## config.mk

```make
export PLATFORM = ihp-sg13g2
export DESIGN_NAME = sap_obi_slave_cut
export DESIGN_NICKNAME = d
export VERILOG_FILES = /design/src/rtl/sap_pkg.sv /design/src/rtl/sap_obi_cut_fifo.sv /design/src/rtl/sap_obi_slave_cut.sv
export SDC_FILE = /design/constraint.sdc
export NUM_CORES = 1
export LEC_CHECK = 0
export BUFFER_PORTS_ARGS = -buffer_cell sg13g2_buf_1
export CAP_MARGIN = 10
export CORE_ASPECT_RATIO = 0.8
export CORE_UTILIZATION = 55
export DETAILED_ROUTE_END_ITERATION = 12
export PLACE_DENSITY = 0.85
export SLEW_MARGIN = 30
export SYNTH_ARGS = -nofsm -noshare
export SYNTH_HDL_FRONTEND = slang
export SYNTH_SLANG_ARGS = --single-unit
```

## constraint.sdc

```tcl
create_clock -name clk_i -period 2.4 [get_ports clk_i]
set_input_delay 0.12 -clock clk_i [delete_from_list [all_inputs] [get_ports clk_i]]
set_output_delay 0.12 -clock clk_i [all_outputs]
set_load 0.1 [all_outputs]
```

## src/rtl/sap_pkg.sv

```systemverilog
// Shared types and defaults for the SAP OBI slave-side register cut.
package sap_pkg;

  localparam int SAP_OBI_CUT_DEPTH_DEFAULT   = 2;
  localparam int SAP_OBI_CUT_MAX_OUT_DEFAULT = 4;
  localparam int SAP_OBI_CUT_PAYLOAD_W       = 69;

  typedef struct packed {
    logic        req;
    logic        we;
    logic [3:0]  be;
    logic [31:0] addr;
    logic [31:0] wdata;
  } sap_obi_req_t;

  typedef struct packed {
    logic        gnt;
    logic        rvalid;
    logic [31:0] rdata;
  } sap_obi_resp_t;

endpackage

```

## src/rtl/sap_obi_cut_fifo.sv

```systemverilog
// Request buffer: DEPTH-entry FIFO with pointers wrapping modulo DEPTH, no bypass.
module sap_obi_cut_fifo #(
  parameter int WIDTH = 69,
  parameter int DEPTH = 2,
  localparam int CW   = $clog2(DEPTH+1)
) (
  input  logic             clk_i,
  input  logic             rst_ni,
  input  logic             push_i,
  input  logic             pop_i,
  input  logic [WIDTH-1:0] data_i,
  output logic [WIDTH-1:0] data_o,
  output logic             full_o,
  output logic             empty_o,
  output logic [CW-1:0]    count_o
);

  localparam int PW = (DEPTH > 1) ? $clog2(DEPTH) : 1;

  logic [WIDTH-1:0] mem [DEPTH];
  logic [PW-1:0]    wr_ptr_q, wr_ptr_d, rd_ptr_q, rd_ptr_d;
  logic [CW-1:0]    count_q, count_d;
  logic             do_push, do_pop;

  // DEPTH need not be a power of two, so wrap explicitly.
  function automatic logic [PW-1:0] ptr_inc(input logic [PW-1:0] p);
    return (p == PW'(DEPTH-1)) ? '0 : p + 1'b1;
  endfunction

  assign full_o  = (count_q == CW'(DEPTH));
  assign empty_o = (count_q == '0);
  assign count_o = count_q;
  assign data_o  = mem[rd_ptr_q];
  assign do_push = push_i && !full_o;
  assign do_pop  = pop_i && !empty_o;

  always_comb begin
    wr_ptr_d = do_push ? ptr_inc(wr_ptr_q) : wr_ptr_q;
    rd_ptr_d = do_pop  ? ptr_inc(rd_ptr_q) : rd_ptr_q;
    count_d  = count_q;
    if (do_push && !do_pop)      count_d = count_q + 1'b1;
    else if (!do_push && do_pop) count_d = count_q - 1'b1;
  end

  always_ff @(posedge clk_i or negedge rst_ni) begin
    if (!rst_ni) begin
      wr_ptr_q <= '0;
      rd_ptr_q <= '0;
      count_q  <= '0;
    end else begin
      wr_ptr_q <= wr_ptr_d;
      rd_ptr_q <= rd_ptr_d;
      count_q  <= count_d;
    end
  end

  always_ff @(posedge clk_i) begin
    if (do_push) mem[wr_ptr_q] <= data_i;
  end

endmodule

```

## src/rtl/sap_obi_slave_cut.sv

```systemverilog
// OBI cut between a crossbar slave port and a peripheral: buffered requests, capped outstanding.
// Define SAP_OBI_CUT_RESP_REG_EN to register the response path (1-cycle latency).
module sap_obi_slave_cut
  import sap_pkg::*;
#(
  parameter type obi_req_t       = sap_obi_req_t,
  parameter type obi_resp_t      = sap_obi_resp_t,
  parameter int  DEPTH           = SAP_OBI_CUT_DEPTH_DEFAULT,
  parameter int  MAX_OUTSTANDING = SAP_OBI_CUT_MAX_OUT_DEFAULT,
  localparam int OW              = $clog2(MAX_OUTSTANDING+1)
) (
  input  logic          clk_i,
  input  logic          rst_ni,
  input  obi_req_t      master_req_i,
  output obi_resp_t     master_resp_o,
  output obi_req_t      slave_req_o,
  input  obi_resp_t     slave_resp_i,
  output logic [OW-1:0] outstanding_o,
  output logic          idle_o,
  output logic          err_o
);

  localparam int W  = SAP_OBI_CUT_PAYLOAD_W;
  localparam int CW = $clog2(DEPTH+1);

  logic [W-1:0]  fifo_wdata, fifo_rdata;
  logic          fifo_full, fifo_empty;
  logic [CW-1:0] fifo_cnt;
  logic          gnt, up_hs, dn_hs, rsp_ok, dec;
  logic [OW-1:0] outstanding_q, outstanding_d;
  logic          err_q, err_d;

  // Grant is purely local so the peripheral's gnt never reaches the crossbar combinationally.
  assign gnt        = (fifo_cnt < CW'(DEPTH)) && (outstanding_q < OW'(MAX_OUTSTANDING));
  assign up_hs      = master_req_i.req && gnt;
  assign dn_hs      = !fifo_empty && slave_resp_i.gnt;
  assign fifo_wdata = {master_req_i.we, master_req_i.be, master_req_i.addr, master_req_i.wdata};

  sap_obi_cut_fifo #(
    .WIDTH (W),
    .DEPTH (DEPTH)
  ) u_fifo (
    .clk_i   (clk_i),
    .rst_ni  (rst_ni),
    .push_i  (up_hs),
    .pop_i   (dn_hs),
    .data_i  (fifo_wdata),
    .data_o  (fifo_rdata),
    .full_o  (fifo_full),
    .empty_o (fifo_empty),
    .count_o (fifo_cnt)
  );

  always_comb begin
    slave_req_o       = '0;
    slave_req_o.req   = !fifo_empty;
    {slave_req_o.we, slave_req_o.be, slave_req_o.addr, slave_req_o.wdata} = fifo_rdata;
  end

`ifdef SAP_OBI_CUT_RESP_REG_EN
  logic        rvalid_q;
  logic [31:0] rdata_q;

  // A registered rvalid still counts as outstanding until issued, so exclude it here.
  assign rsp_ok = slave_resp_i.rvalid && (outstanding_q > OW'(rvalid_q));
  assign dec    = rvalid_q;

  always_ff @(posedge clk_i or negedge rst_ni) begin
    if (!rst_ni) begin
      rvalid_q <= 1'b0;
      rdata_q  <= '0;
    end else begin
      rvalid_q <= rsp_ok;
      rdata_q  <= rsp_ok ? slave_resp_i.rdata : '0;
    end
  end

  always_comb begin
    master_resp_o        = '0;
    master_resp_o.gnt    = gnt;
    master_resp_o.rvalid = rvalid_q;
    master_resp_o.rdata  = rdata_q;
  end
`else
  assign rsp_ok = slave_resp_i.rvalid && (outstanding_q != '0);
  assign dec    = rsp_ok;

  always_comb begin
    master_resp_o        = '0;
    master_resp_o.gnt    = gnt;
    master_resp_o.rvalid = rsp_ok;
    master_resp_o.rdata  = rsp_ok ? slave_resp_i.rdata : '0;
  end
`endif

  always_comb begin
    outstanding_d = outstanding_q;
    if (up_hs && !dec)      outstanding_d = outstanding_q + 1'b1;
    else if (!up_hs && dec) outstanding_d = outstanding_q - 1'b1;
    err_d = err_q | (slave_resp_i.rvalid && !rsp_ok);
  end

  always_ff @(posedge clk_i or negedge rst_ni) begin
    if (!rst_ni) begin
      outstanding_q <= '0;
      err_q         <= 1'b0;
    end else begin
      outstanding_q <= outstanding_d;
      err_q         <= err_d;
    end
  end

  assign outstanding_o = outstanding_q;
  assign idle_o        = (outstanding_q == '0);
  assign err_o         = err_q;

endmodule

```

==> results.sh, run 1 <==
export IMPL_synth_warnings=1
export IMPL_timing_critical_path_to_type="output pin"
export IMPL_dominantRegCellSynth="sg13g2_dfrbpq_1"
export IMPL_number_of_global_route_vias_before_repair=5530
export IMPL_cts_htree_levels=5
export IMPL_preCtsSetupSlack_ns=0.905
export IMPL_tap_cell_count=0
export IMPL_maxCapViolCount=0
export IMPL_antenna_found_initial=0
export IMPL_layout_worst_path_cycle_share_pct=76.9
export IMPL_antennaDiodeCount=0
export IMPL_grt_pass1_wl_um=41200
export IMPL_io_pin_count=215
export IMPL_worst_r2r_startpoint="outstanding_o[2]"
export IMPL_final_min_clock_period_ns=1.85
export IMPL_worst_setup_path_startpoint="u_fifo.rd_ptr_q"
export IMPL_postSynthRegisterBits=146
export IMPL_final_setup_skew_ns=0.00526
export IMPL_maximum_fanout_encountered_on_the_critical_timing_path=8
export IMPL_worstSkewPairLatency_ns=0.36
export IMPL_setup_reg_to_reg_worst_slack_ns=0.87
export IMPL_final_layout_size_suffix_gt1_share_pct=7.24
export IMPL_setup_violations_final=0
export IMPL_rows=35
export IMPL_grt_overflow_total=0
export IMPL_hold_path_startpoint="master_req_i[69]"
export IMPL_hold_path_depth=5
export IMPL_p_int_mw=8.93
export IMPL_ctsLongestPathBuffers=3
export IMPL_critical_path_startpoint_type="register"
export IMPL_layout_cells_most_common_list="sg13g2_buf_1, sg13g2_mux2_1, sg13g2_dfrbpq_1"
export IMPL_whs_ns=0.0868
export IMPL_initial_cell_density_of_the_core_pct=55.9
export IMPL_postCtsSetupRepairBufs=0
export IMPL_reg2reg_to="u_fifo.mem[0][34]"
export IMPL_post_route_worst_setup_slack_ns=0.553
export IMPL_synth_sequential_area_ratio_pct=58.1
export IMPL_grt_max_degree=17
export IMPL_status="finished, violations left"
export IMPL_totalNegativeSetupSlack_ns=0
export IMPL_final_layout_net_count=1047
export IMPL_total_switching_power_mw=6.13
export IMPL_post_synthesis_instance_area_mm2=0.0123
export IMPL_fmaxAchievable_ghz=0.542
export IMPL_cts_resized_gates=0
export IMPL_tritoncts="built"
export IMPL_maxSlewHeadroom_pct=82.2
export IMPL_post_drt_via_cell_ratio=5.19
export IMPL_rr_worst_depth=7
export IMPL_worst_pin_slew_ns=0.446
export IMPL_power_leakage_nw=463
export IMPL_core_area_mm2=0.0220
export IMPL_hold_viol_final=0
export IMPL_post_synth_num_cell_types=29
export IMPL_drtPass1Iterations=4
export IMPL_drv_slew=0
export IMPL_violations="fanout limit"
export IMPL_worst_hold_endpoint="u_fifo.count_o[0]"
export IMPL_clock_sinks=146
export IMPL_combinationalPowerShare_pct=44.8
export IMPL_routabilityCongestion=0.612
export IMPL_required_time_reported_for_the_critical_path_endpoint_ns=2.28
export IMPL_grt_util_all_layers_pct=10.5
export IMPL_floorplan_die_width_um=202
export IMPL_drtIter0Drc=177
export IMPL_fillers=790
export IMPL_buffer_ports_inserted=214
export IMPL_vias=4950
export IMPL_power_frac_clock_pct=18.9
export IMPL_drt_antenna_violating_nets=0
export IMPL_irDropWorstVdd_mv=9.85
export IMPL_layout_cells_most_common="sg13g2_buf_1"
export IMPL_detail_route_wirelength_um=26600
export IMPL_synth_avg_cell_area_um2=26.5
export IMPL_cts_root_buffer="sg13g2_buf_8"
export IMPL_routedWlPerCell_um=28.0
export IMPL_hold_path_class="input port to register"
export IMPL_pwr_share_seq_pct=36.3
export IMPL_drc=0
export IMPL_timing_setup_critical_path_class="register to output pin"
export IMPL_syn_inst=465
export IMPL_number_of_max_fanout_violations_in_the_final_report=1
export IMPL_cts_clk_slew_worst_paths_ns=0.03
export IMPL_pwr_density_cell_mw_per_mm2=875
export IMPL_holdBufCountCts=70
export IMPL_syn_to_final_growth_pct=39.9
export IMPL_cts_inserted_buffers=49
export IMPL_netSwitchingFraction_pct=40.7
export IMPL_rsz_0062_raised_after_global_routing="no"
export IMPL_chipHeight_um=169
export IMPL_hpwl_reported_at_the_end_of_detailed_placement_um=18900
export IMPL_worstPathArrival_ns=1.73
export IMPL_design_die_area_mm2=0.0341
## synthesized netlist by cell type, types with 2 or more instances
library cell | number | area (µm²)
sg13g2_a21oi_1 | 3 | 27.2
sg13g2_and2_1 | 34 | 308
sg13g2_buf_1 | 12 | 87.1
sg13g2_buf_16 | 5 | 227
sg13g2_buf_2 | 6 | 54.4
sg13g2_buf_8 | 12 | 283
sg13g2_dfrbpq_1 | 146 | 7150
sg13g2_inv_1 | 4 | 21.8
sg13g2_mux2_1 | 198 | 3590
sg13g2_mux2_2 | 10 | 200
sg13g2_nand2_1 | 2 | 14.5
sg13g2_nand3_1 | 2 | 18.1
sg13g2_nor2_1 | 2 | 14.5
sg13g2_nor2_2 | 2 | 21.8
sg13g2_nor2b_1 | 4 | 36.3
sg13g2_nor3_1 | 2 | 18.1
sg13g2_o21ai_1 | 7 | 63.5
sg13g2_xnor2_1 | 3 | 43.5
## worst max path at each step
stage | end | depth (start not counted)
5_1_grt | master_resp_o[26] | 6
3_3_place_gp | slave_req_o[33] | 4
6_report | slave_req_o[51] | 4
3_5_place_dp | u_fifo.mem[1][10] | 6
2_1_floorplan | master_resp_o[0] | 6
4_1_cts | master_resp_o[22] | 6
## cell families after synthesis
kind of cell,share of synthesized area [%]
AOI/OAI and AO/OA,0.958
xor gates and xnor gates,0.354
buffers and inverters,5.47
DFF,58.1
muxes,30.8
other,0.0590
and+or+nand+nor,4.25
## per-stage QoR
stage | util [%] | power (mW) | std cells | cell area, µm²
2_1_floorplan | - | 11.2 | 602 | 13300
3_3_place_gp | 65.8 | 11.9 | 820 | 14500
3_5_place_dp | 65.8 | 12.1 | 820 | 14500
4_1_cts | 78.1 | 15.1 | 953 | 17200
5_1_grt | 78.1 | 15.6 | 953 | 17200
6_report | 78.1 | 15.1 | 953 | 17200
## flip-flops by register name, indices dropped and copies added, names as in the netlist
name	count
err_o	1
u_fifo.count_o	2
u_fifo.wr_ptr_q	1
u_fifo.rd_ptr_q	1
u_fifo.mem	138
outstanding_o	3
## critical path: stages (launching register included)
cell             delay, ns
sg13g2_dfrbpq_1       0.28
sg13g2_buf_1          0.25
sg13g2_buf_1          0.29
sg13g2_mux2_1         0.19
sg13g2_buf_1          0.36
## per-layer routing
layer / wire length (µm) / track usage (%)
Metal5: 0 / 0
Metal4: 404 / 0.159
Metal3: 10800 / 15.1
Metal2: 15400 / 28.5
## power groups by stage
stage / Sequential [mW] / Clock, mW / Combinational [mW]
after floorplan: 5.34 / 0 / 5.87
after global placement: 5.39 / 0 / 6.55
after detailed placement: 5.46 / 0 / 6.63
after CTS: 5.45 / 2.86 / 6.75
after global routing: 5.56 / 2.99 / 7.04
final: 5.46 / 2.85 / 6.75
## layout make-up
| cell class | count | area (µm²) | area share [%] |
|---|---|---|---|
| Timing Repair Buffer | 323 | 2990 | 17.3 |
| Clock buffer | 49 | 1500 | 8.74 |
| Tie cell | 138 | 1000 | 5.82 |
| Multi-Input combinational cell | 279 | 4480 | 26.0 |
| Inverter | 4 | 21.8 | 0.126 |
| Sequential cell | 146 | 7150 | 41.5 |
| Clock inverter | 14 | 76.2 | 0.443 |
No activity file was read; power rests on OpenSTA's default activity.
==> run 2, diff against run 1 <==
- ABC_AREA: unset -> 1
- CORE_UTILIZATION: 55 -> 48
- PLACE_DENSITY: 0.85 -> 0.79
- clock period: 2.4 -> 1.6 ns (I/O delays scaled with it)
==> run 2 against run 1 <==
Effect of this change: highest routed layer unchanged; non-clock buffer count grew 41; register-to-register slack got worse by 0.48 ns; worst setup slack got worse by 0.46 ns; total power is 42% higher; synthesized cell count increased by 46%; the run still ends with fanout limit unresolved; clock skew is 0.00073 ns higher; sequential share of layout area fell by 1.5 points; clock power up 50%; cell area up 3.7%.
==> results.sh, run 2 <==
export IMPL_status="finished, violations left"
export IMPL_violations="fanout limit"
export IMPL_cp_common_cell="sg13g2_buf_1"
export IMPL_critPathBufInv=2
export IMPL_final_setup_skew_ns=0.00599
export IMPL_grt_pass1_wl_um=42100
export IMPL_synth_sequential_area_ratio_pct=57.5
export IMPL_synth_warnings=1
export IMPL_post_synth_top_area_cell="sg13g2_dfrbpq_1"
export IMPL_maximum_fanout_encountered_on_the_critical_timing_path=8
export IMPL_antenna_found_initial=0
export IMPL_drc=0
export IMPL_routedWlPerCell_um=22.9
export IMPL_drtPass1Iterations=5
export IMPL_postCtsSetupRepairBufs=0
export IMPL_grt_util_all_layers_pct=9.48
export IMPL_vias=5941
export IMPL_final_seq_area_mm2=0.00715
export IMPL_postSynthRegisterBits=146
export IMPL_hpwl_reported_at_the_end_of_detailed_placement_um=19800
export IMPL_cts_root_buffer="sg13g2_buf_8"
export IMPL_p_int_mw=12.7
export IMPL_tritoncts="built"
export IMPL_ctsLongestPathBuffers=3
export IMPL_post_route_cell_area_mm2=0.0179
export IMPL_maxSlewHeadroom_pct=82.4
export IMPL_layout_cells_most_common="sg13g2_buf_1"
export IMPL_final_min_clock_period_ns=1.51
export IMPL_setup_violations_final=0
export IMPL_drtIter0Drc=245
export IMPL_timing_setup_critical_path_class="register to output pin"
export IMPL_critical_path_startpoint_type="register"
export IMPL_syn_to_final_growth_pct=43.7
export IMPL_cts_clk_slew_worst_paths_ns=0.02
export IMPL_core_area_mm2=0.0251
export IMPL_chipHeight_um=179
export IMPL_layout_cells_most_common_list="sg13g2_buf_1, sg13g2_nand2_1, sg13g2_dfrbpq_1"
export IMPL_power_leakage_nw=608
export IMPL_detail_route_wirelength_um=27300
export IMPL_clock_sinks=146
export IMPL_grtUsagemetal4_pct=0.0694
export IMPL_synth_compound_area_share_pct=10.3
export IMPL_largest_register_ff_count=138
export IMPL_combinationalPowerShare_pct=43.1
export IMPL_number_of_global_route_vias_before_repair=6333
export IMPL_worstSkewPairLatency_ns=0.37
export IMPL_io_pin_count=215
export IMPL_rsz_0062_raised_after_global_routing="no"
export IMPL_global_route_peak_usage_layer="Metal2"
export IMPL_floorplan_die_width_um=215
export IMPL_initial_cell_density_of_the_core_pct=49.5
export IMPL_grt_use_metal2_pct=24.8
export IMPL_dominantRegCellSynth="sg13g2_dfrbpq_1"
export IMPL_grt_overflow_total=0
export IMPL_drv_slew=0
export IMPL_synth_simple_gate_area_share_pct=12.0
export IMPL_post_synthesis_instance_area_mm2=0.0124
export IMPL_main_combinational_cell_family_by_area_after_synthesis="simple AND/OR/NAND/NOR gates"
export IMPL_synth_top_cells_by_count="sg13g2_dfrbpq_1, sg13g2_nand2_1, sg13g2_o21ai_1"
export IMPL_post_synthesis_mux_area_share_pct=10.1
export IMPL_final_layout_size_suffix_gt1_share_pct=11.0
export IMPL_cts_inserted_buffers=49
export IMPL_final_layout_net_count=1289
export IMPL_grt_max_degree=17
export IMPL_buffer_ports_inserted=214
export IMPL_crit_chain="buf_1 -> mux2_1 -> buf_1"
export IMPL_number_of_max_fanout_violations_in_the_final_report=1
export IMPL_dp_cells=1061
export IMPL_number_of_standard_cells_in_the_layout_taps_in_and_fillers_out=1195
export IMPL_post_synth_num_cell_types=22
export IMPL_tap_cell_count=0
export IMPL_post_synth_top_area_fraction_pct=57.5
export IMPL_design_die_area_mm2=0.0385
export IMPL_total_switching_power_mw=8.70
export IMPL_antennaDiodeCount=0
export IMPL_crit_family="buffers and inverters"
export IMPL_pwr_share_seq_pct=36.9
export IMPL_required_time_reported_for_the_critical_path_endpoint_ns=1.52
export IMPL_syn_inst=677
export IMPL_cts_htree_levels=5
export IMPL_drt_antenna_violating_nets=0
export IMPL_worst_pin_slew_ns=0.442
export IMPL_critPathSlowestCell="sg13g2_buf_1"
export IMPL_synth_avg_cell_area_um2=18.4
export IMPL_post_drt_via_cell_ratio=4.97
export IMPL_worstPathArrival_ns=1.43
export IMPL_place_area_mm2=0.0151
export IMPL_synth_area_leaders="sg13g2_dfrbpq_1, sg13g2_mux2_1, sg13g2_o21ai_1, sg13g2_nand2_1, sg13g2_inv_1"
export IMPL_fin_total_pwr_mw=21.4
export IMPL_fmaxAchievable_ghz=0.663
export IMPL_netSwitchingFraction_pct=40.6
export IMPL_totalNegativeSetupSlack_ns=0
export IMPL_pwr_density_cell_mw_per_mm2=1200
export IMPL_hold_viol_final=0
export IMPL_fillers=1080
export IMPL_largest_register="u_fifo.mem"
export IMPL_rows=37
export IMPL_maxCapViolCount=0
export IMPL_timing_critical_path_to_type="output pin"
export IMPL_slowest_delay_ns=0.35
export IMPL_hold_path_class="input port to register"
export IMPL_power_frac_clock_pct=20.0
export IMPL_multiInputGateArea_mm2=0.00412
export IMPL_synth_xor_area_share_pct=0.700
export IMPL_layout_worst_path_cycle_share_pct=94.3
export IMPL_routabilityCongestion=0.536
export IMPL_irDropWorstVdd_mv=25.2
export IMPL_grt_metal3_usage_pct=14.2
## run 2: cell count changes in the layout (fill, tap and decap cells not counted), sizes merged, moves of 27 or more
cell | previous run | this run
inv | 18 | 90
mux2 | 208 | 69
o21ai | 7 | 138
buf | 302 | 342
nand2 | 3 | 150
nor2b | 5 | 32
and2 | 34 | 0
## run 2: final cells by class
cell class / count / area share [%]
inverter: 76 / 2.32
multi-input combinational: 408 / 23.1
clock inverter: 14 / 0.427
clock buffer: 49 / 8.42
tie: 138 / 5.61
sequential: 146 / 40.0
timing repair buffer: 364 / 20.1
## run 2: tightest hold or removal path, stage by stage
cell	delay, ns
sg13g2_buf_1	0.05
sg13g2_inv_1	0.04
sg13g2_nor3_2	0.04
sg13g2_nand2b_2	0.08
sg13g2_o21ai_1	0.06
## run 2: logic make-up (layout without fill, tap and decap cells)
group           count (synthesis)  in the layout
mux                            69             69
simple gates                  192            192
flops                         146            146
xor+xnor                        6              6
compound gates                141            141
buf+inv                       122            503
other cells                     1            138
## run 2: stage by stage
stage | hold WS [ns] | util [%] | worst slack (ns)
finish | 0.0280 | 71.1 | 0.0912
global route | 0.0396 | 71.1 | 0.00106
CTS | 0.0147 | 71.0 | 0.0226
detailed placement | 0.271 | 60.1 | 0.382
global placement | 0.269 | 60.1 | 0.457
floorplan | 0.177 | - | -0.0438
## run 2: path summary, 6_finish.rpt
kind                       slack, ns  depth (start not counted)        startpoint           endpoint
setup / recovery                0.09                          3   u_fifo.rd_ptr_q     slave_req_o[2]
min in group asynchronous       0.08                          1            rst_ni   outstanding_o[0]
max in group asynchronous       1.50                          1            rst_ni    u_fifo.rd_ptr_q
setup reg to reg                0.39                          7  outstanding_o[2]  u_fifo.mem[0][56]
hold reg to reg                 0.28                          1             err_o              err_o
hold / removal                  0.03                          5  master_req_i[69]   u_fifo.mem[0][7]
## run 2: layer usage
metal | share of wire (%) | vias to the layer above | routed length (µm)
Metal2 | 57 | 2658 | 15700
Metal4 | 1.8 | 0 | 493
Metal3 | 41 | 97 | 11100
Metal5 | 0 | - | 0
Metal1 | - | 3186 | -
## run 2: timing repair
action,CTS,global route
endpoints found under the setup margin,0,6
resized for setup,0,7
endpoints found under the hold margin,140,0
hold buffers,71,0
## run 2: power groups by stage
stage                     sequential (mW)  combinational, mW  clock [mW]
after global routing                 8.03               9.75        4.51
after detailed placement             7.93               9.06           0
final                                7.90               9.24        4.28
after floorplan                      7.80               7.49           0
after CTS                            7.90               9.21        4.33
after global placement               7.90               8.93           0
==> run 3, diff against run 2 <==
- RECOVER_POWER: unset -> 100
==> run 3 against run 2 <==
Effect of this change: the run still ends with fanout limit unresolved; die area is the same; total power is 0.59% lower; non-clock buffer count is the same; worst setup slack gained 0.012 ns; flip-flop and latch count stayed put; wire length barely moved; sequential share of layout area rose by 0.24 points; register-to-register slack worse by 0.15 ns; largest cell class unchanged; largest power group unchanged.
==> results.sh, run 3 (same netlist as run 2, synthesis figures left out) <==
export IMPL_status="finished, violations left"
export IMPL_violations="fanout limit"
export IMPL_cts_root_buffer="sg13g2_buf_8"
export IMPL_post_drt_via_cell_ratio=4.98
export IMPL_number_of_global_route_vias_before_repair=6333
export IMPL_pwr_share_seq_pct=37.1
export IMPL_layout_cells_most_common="sg13g2_buf_1"
export IMPL_grt_overflow_total=0
export IMPL_ctsLongestPathBuffers=3
export IMPL_fmaxAchievable_ghz=0.668
export IMPL_power_leakage_nw=608
export IMPL_final_layout_size_suffix_gt1_share_pct=9.96
export IMPL_drc=0
export IMPL_number_of_max_fanout_violations_in_the_final_report=1
export IMPL_hpwl_reported_at_the_end_of_detailed_placement_um=19800
export IMPL_tritoncts="built"
export IMPL_grt_use_metal2_pct=24.8
export IMPL_final_setup_skew_ns=0.00608
export IMPL_detail_route_wirelength_um=27300
export IMPL_worst_pin_slew_ns=0.480
export IMPL_drtIter0Drc=241
export IMPL_routabilityCongestion=0.536
export IMPL_worstPathArrival_ns=1.42
export IMPL_irDropWorstVdd_mv=25.2
export IMPL_grtUsagemetal4_pct=0.0694
export IMPL_dp_cells=1061
export IMPL_cts_inserted_buffers=49
export IMPL_syn_to_final_growth_pct=42.8
export IMPL_buffer_ports_inserted=214
export IMPL_antenna_found_initial=0
export IMPL_clock_sinks=146
export IMPL_maximum_fanout_encountered_on_the_critical_timing_path=8
export IMPL_critical_path_startpoint_type="register"
export IMPL_fin_total_pwr_mw=21.3
export IMPL_core_area_mm2=0.0251
export IMPL_floorplan_die_width_um=215
export IMPL_layout_cells_most_common_list="sg13g2_buf_1, sg13g2_nand2_1, sg13g2_dfrbpq_1"
export IMPL_cts_htree_levels=5
export IMPL_grt_max_degree=17
export IMPL_number_of_standard_cells_in_the_layout_taps_in_and_fillers_out=1195
export IMPL_grt_metal3_usage_pct=14.2
export IMPL_rr_worst_depth=6
export IMPL_setup_violations_final=0
export IMPL_maxSlewHeadroom_pct=80.9
export IMPL_rows=37
export IMPL_power_frac_clock_pct=20.1
export IMPL_largest_register="u_fifo.mem"
export IMPL_initial_cell_density_of_the_core_pct=49.5
export IMPL_grt_util_all_layers_pct=9.48
export IMPL_worstSkewPairLatency_ns=0.37
export IMPL_setup_reg_to_reg_worst_slack_ns=0.24
export IMPL_drv_slew=0
export IMPL_hold_path_class="input port to async pin"
export IMPL_combinationalPowerShare_pct=42.8
export IMPL_rsz_0062_raised_after_global_routing="no"
export IMPL_netSwitchingFraction_pct=40.8
export IMPL_drt_antenna_violating_nets=0
export IMPL_multiInputGateArea_mm2=0.00410
export IMPL_largest_register_ff_count=138
export IMPL_layout_worst_path_cycle_share_pct=93.5
export IMPL_final_layout_net_count=1289
export IMPL_vias=5953
export IMPL_cts_clk_slew_worst_paths_ns=0.03
export IMPL_timing_critical_path_to_type="output pin"
export IMPL_pwr_density_cell_mw_per_mm2=1200
export IMPL_global_route_peak_usage_layer="Metal2"
export IMPL_hold_viol_final=0
export IMPL_antennaDiodeCount=0
export IMPL_fillers=1104
export IMPL_required_time_reported_for_the_critical_path_endpoint_ns=1.52
export IMPL_final_seq_area_mm2=0.00715
export IMPL_io_pin_count=215
export IMPL_p_int_mw=12.6
export IMPL_design_die_area_mm2=0.0385
export IMPL_grt_pass1_wl_um=42100
export IMPL_routedWlPerCell_um=22.9
export IMPL_drtPass1Iterations=4
export IMPL_chipHeight_um=179
export IMPL_timing_setup_critical_path_class="register to output pin"
export IMPL_tap_cell_count=0
export IMPL_final_min_clock_period_ns=1.50
export IMPL_total_switching_power_mw=8.69
export IMPL_maxCapViolCount=0
==> run 3: critical path: stages, from the launching register on <==
cell and delay [ns]:
sg13g2_dfrbpq_1 0.28, sg13g2_buf_1 0.26, sg13g2_mux2_1 0.17, sg13g2_buf_1 0.35
==> run 3: through the flow <==
stage	hold slack [ns]	setup slack, ns	util (%)	setup TNS (ns)	area [µm²]
finish	0.0798	0.104	70.7	0	17800
global route	0.0936	0.00106	70.7	0	17800
floorplan	0.177	-0.0438	-	-1.27	13400
CTS	0.0147	0.0226	71.0	0	17800
global placement	0.269	0.457	60.1	0	15100
detailed placement	0.271	0.382	60.1	0	15100
==> run 3: power groups by stage <==
stage	Sequential [mW]	Combinational [mW]	Clock (mW)
final	7.89	9.12	4.28
after global routing	8.03	9.62	4.51
after CTS	7.90	9.21	4.33
after detailed placement	7.93	9.06	0
after global placement	7.90	8.93	0
after floorplan	7.80	7.49	0
==> run 3: metal layers <==
layer | wire, µm | up-vias
Metal1 | - | 3183
Metal2 | 15600 | 2675
Metal3 | 11200 | 95
Metal4 | 580 | 0
Metal5 | 0 | -
==> run 3: repair_timing <==
action                                 in CTS  in global routing
hold buffers                               71                  0
endpoints found under the hold margin     140                  0
setup endpoints to repair                   0                  6
resized for setup                           0                  7
setup buffers                               0                  0
==> run 3: worst paths after layout <==
check                                  from                end
min reg2reg                           err_o              err_o
min                                  rst_ni   outstanding_o[0]
min in group clk_i         master_req_i[69]   u_fifo.mem[0][7]
max in group asynchronous            rst_ni    u_fifo.rd_ptr_q
max reg2reg                outstanding_o[2]  u_fifo.mem[1][32]
max                         u_fifo.rd_ptr_q     slave_req_o[2]
==> run 3: cell type report <==
cell class	count	area share, %
clock buffer	49	8.47
clock inverter	14	0.429
inverter	76	2.33
multi-input combinational	408	23.1
sequential	146	40.3
tie	138	5.64
timing repair buffer	364	19.8
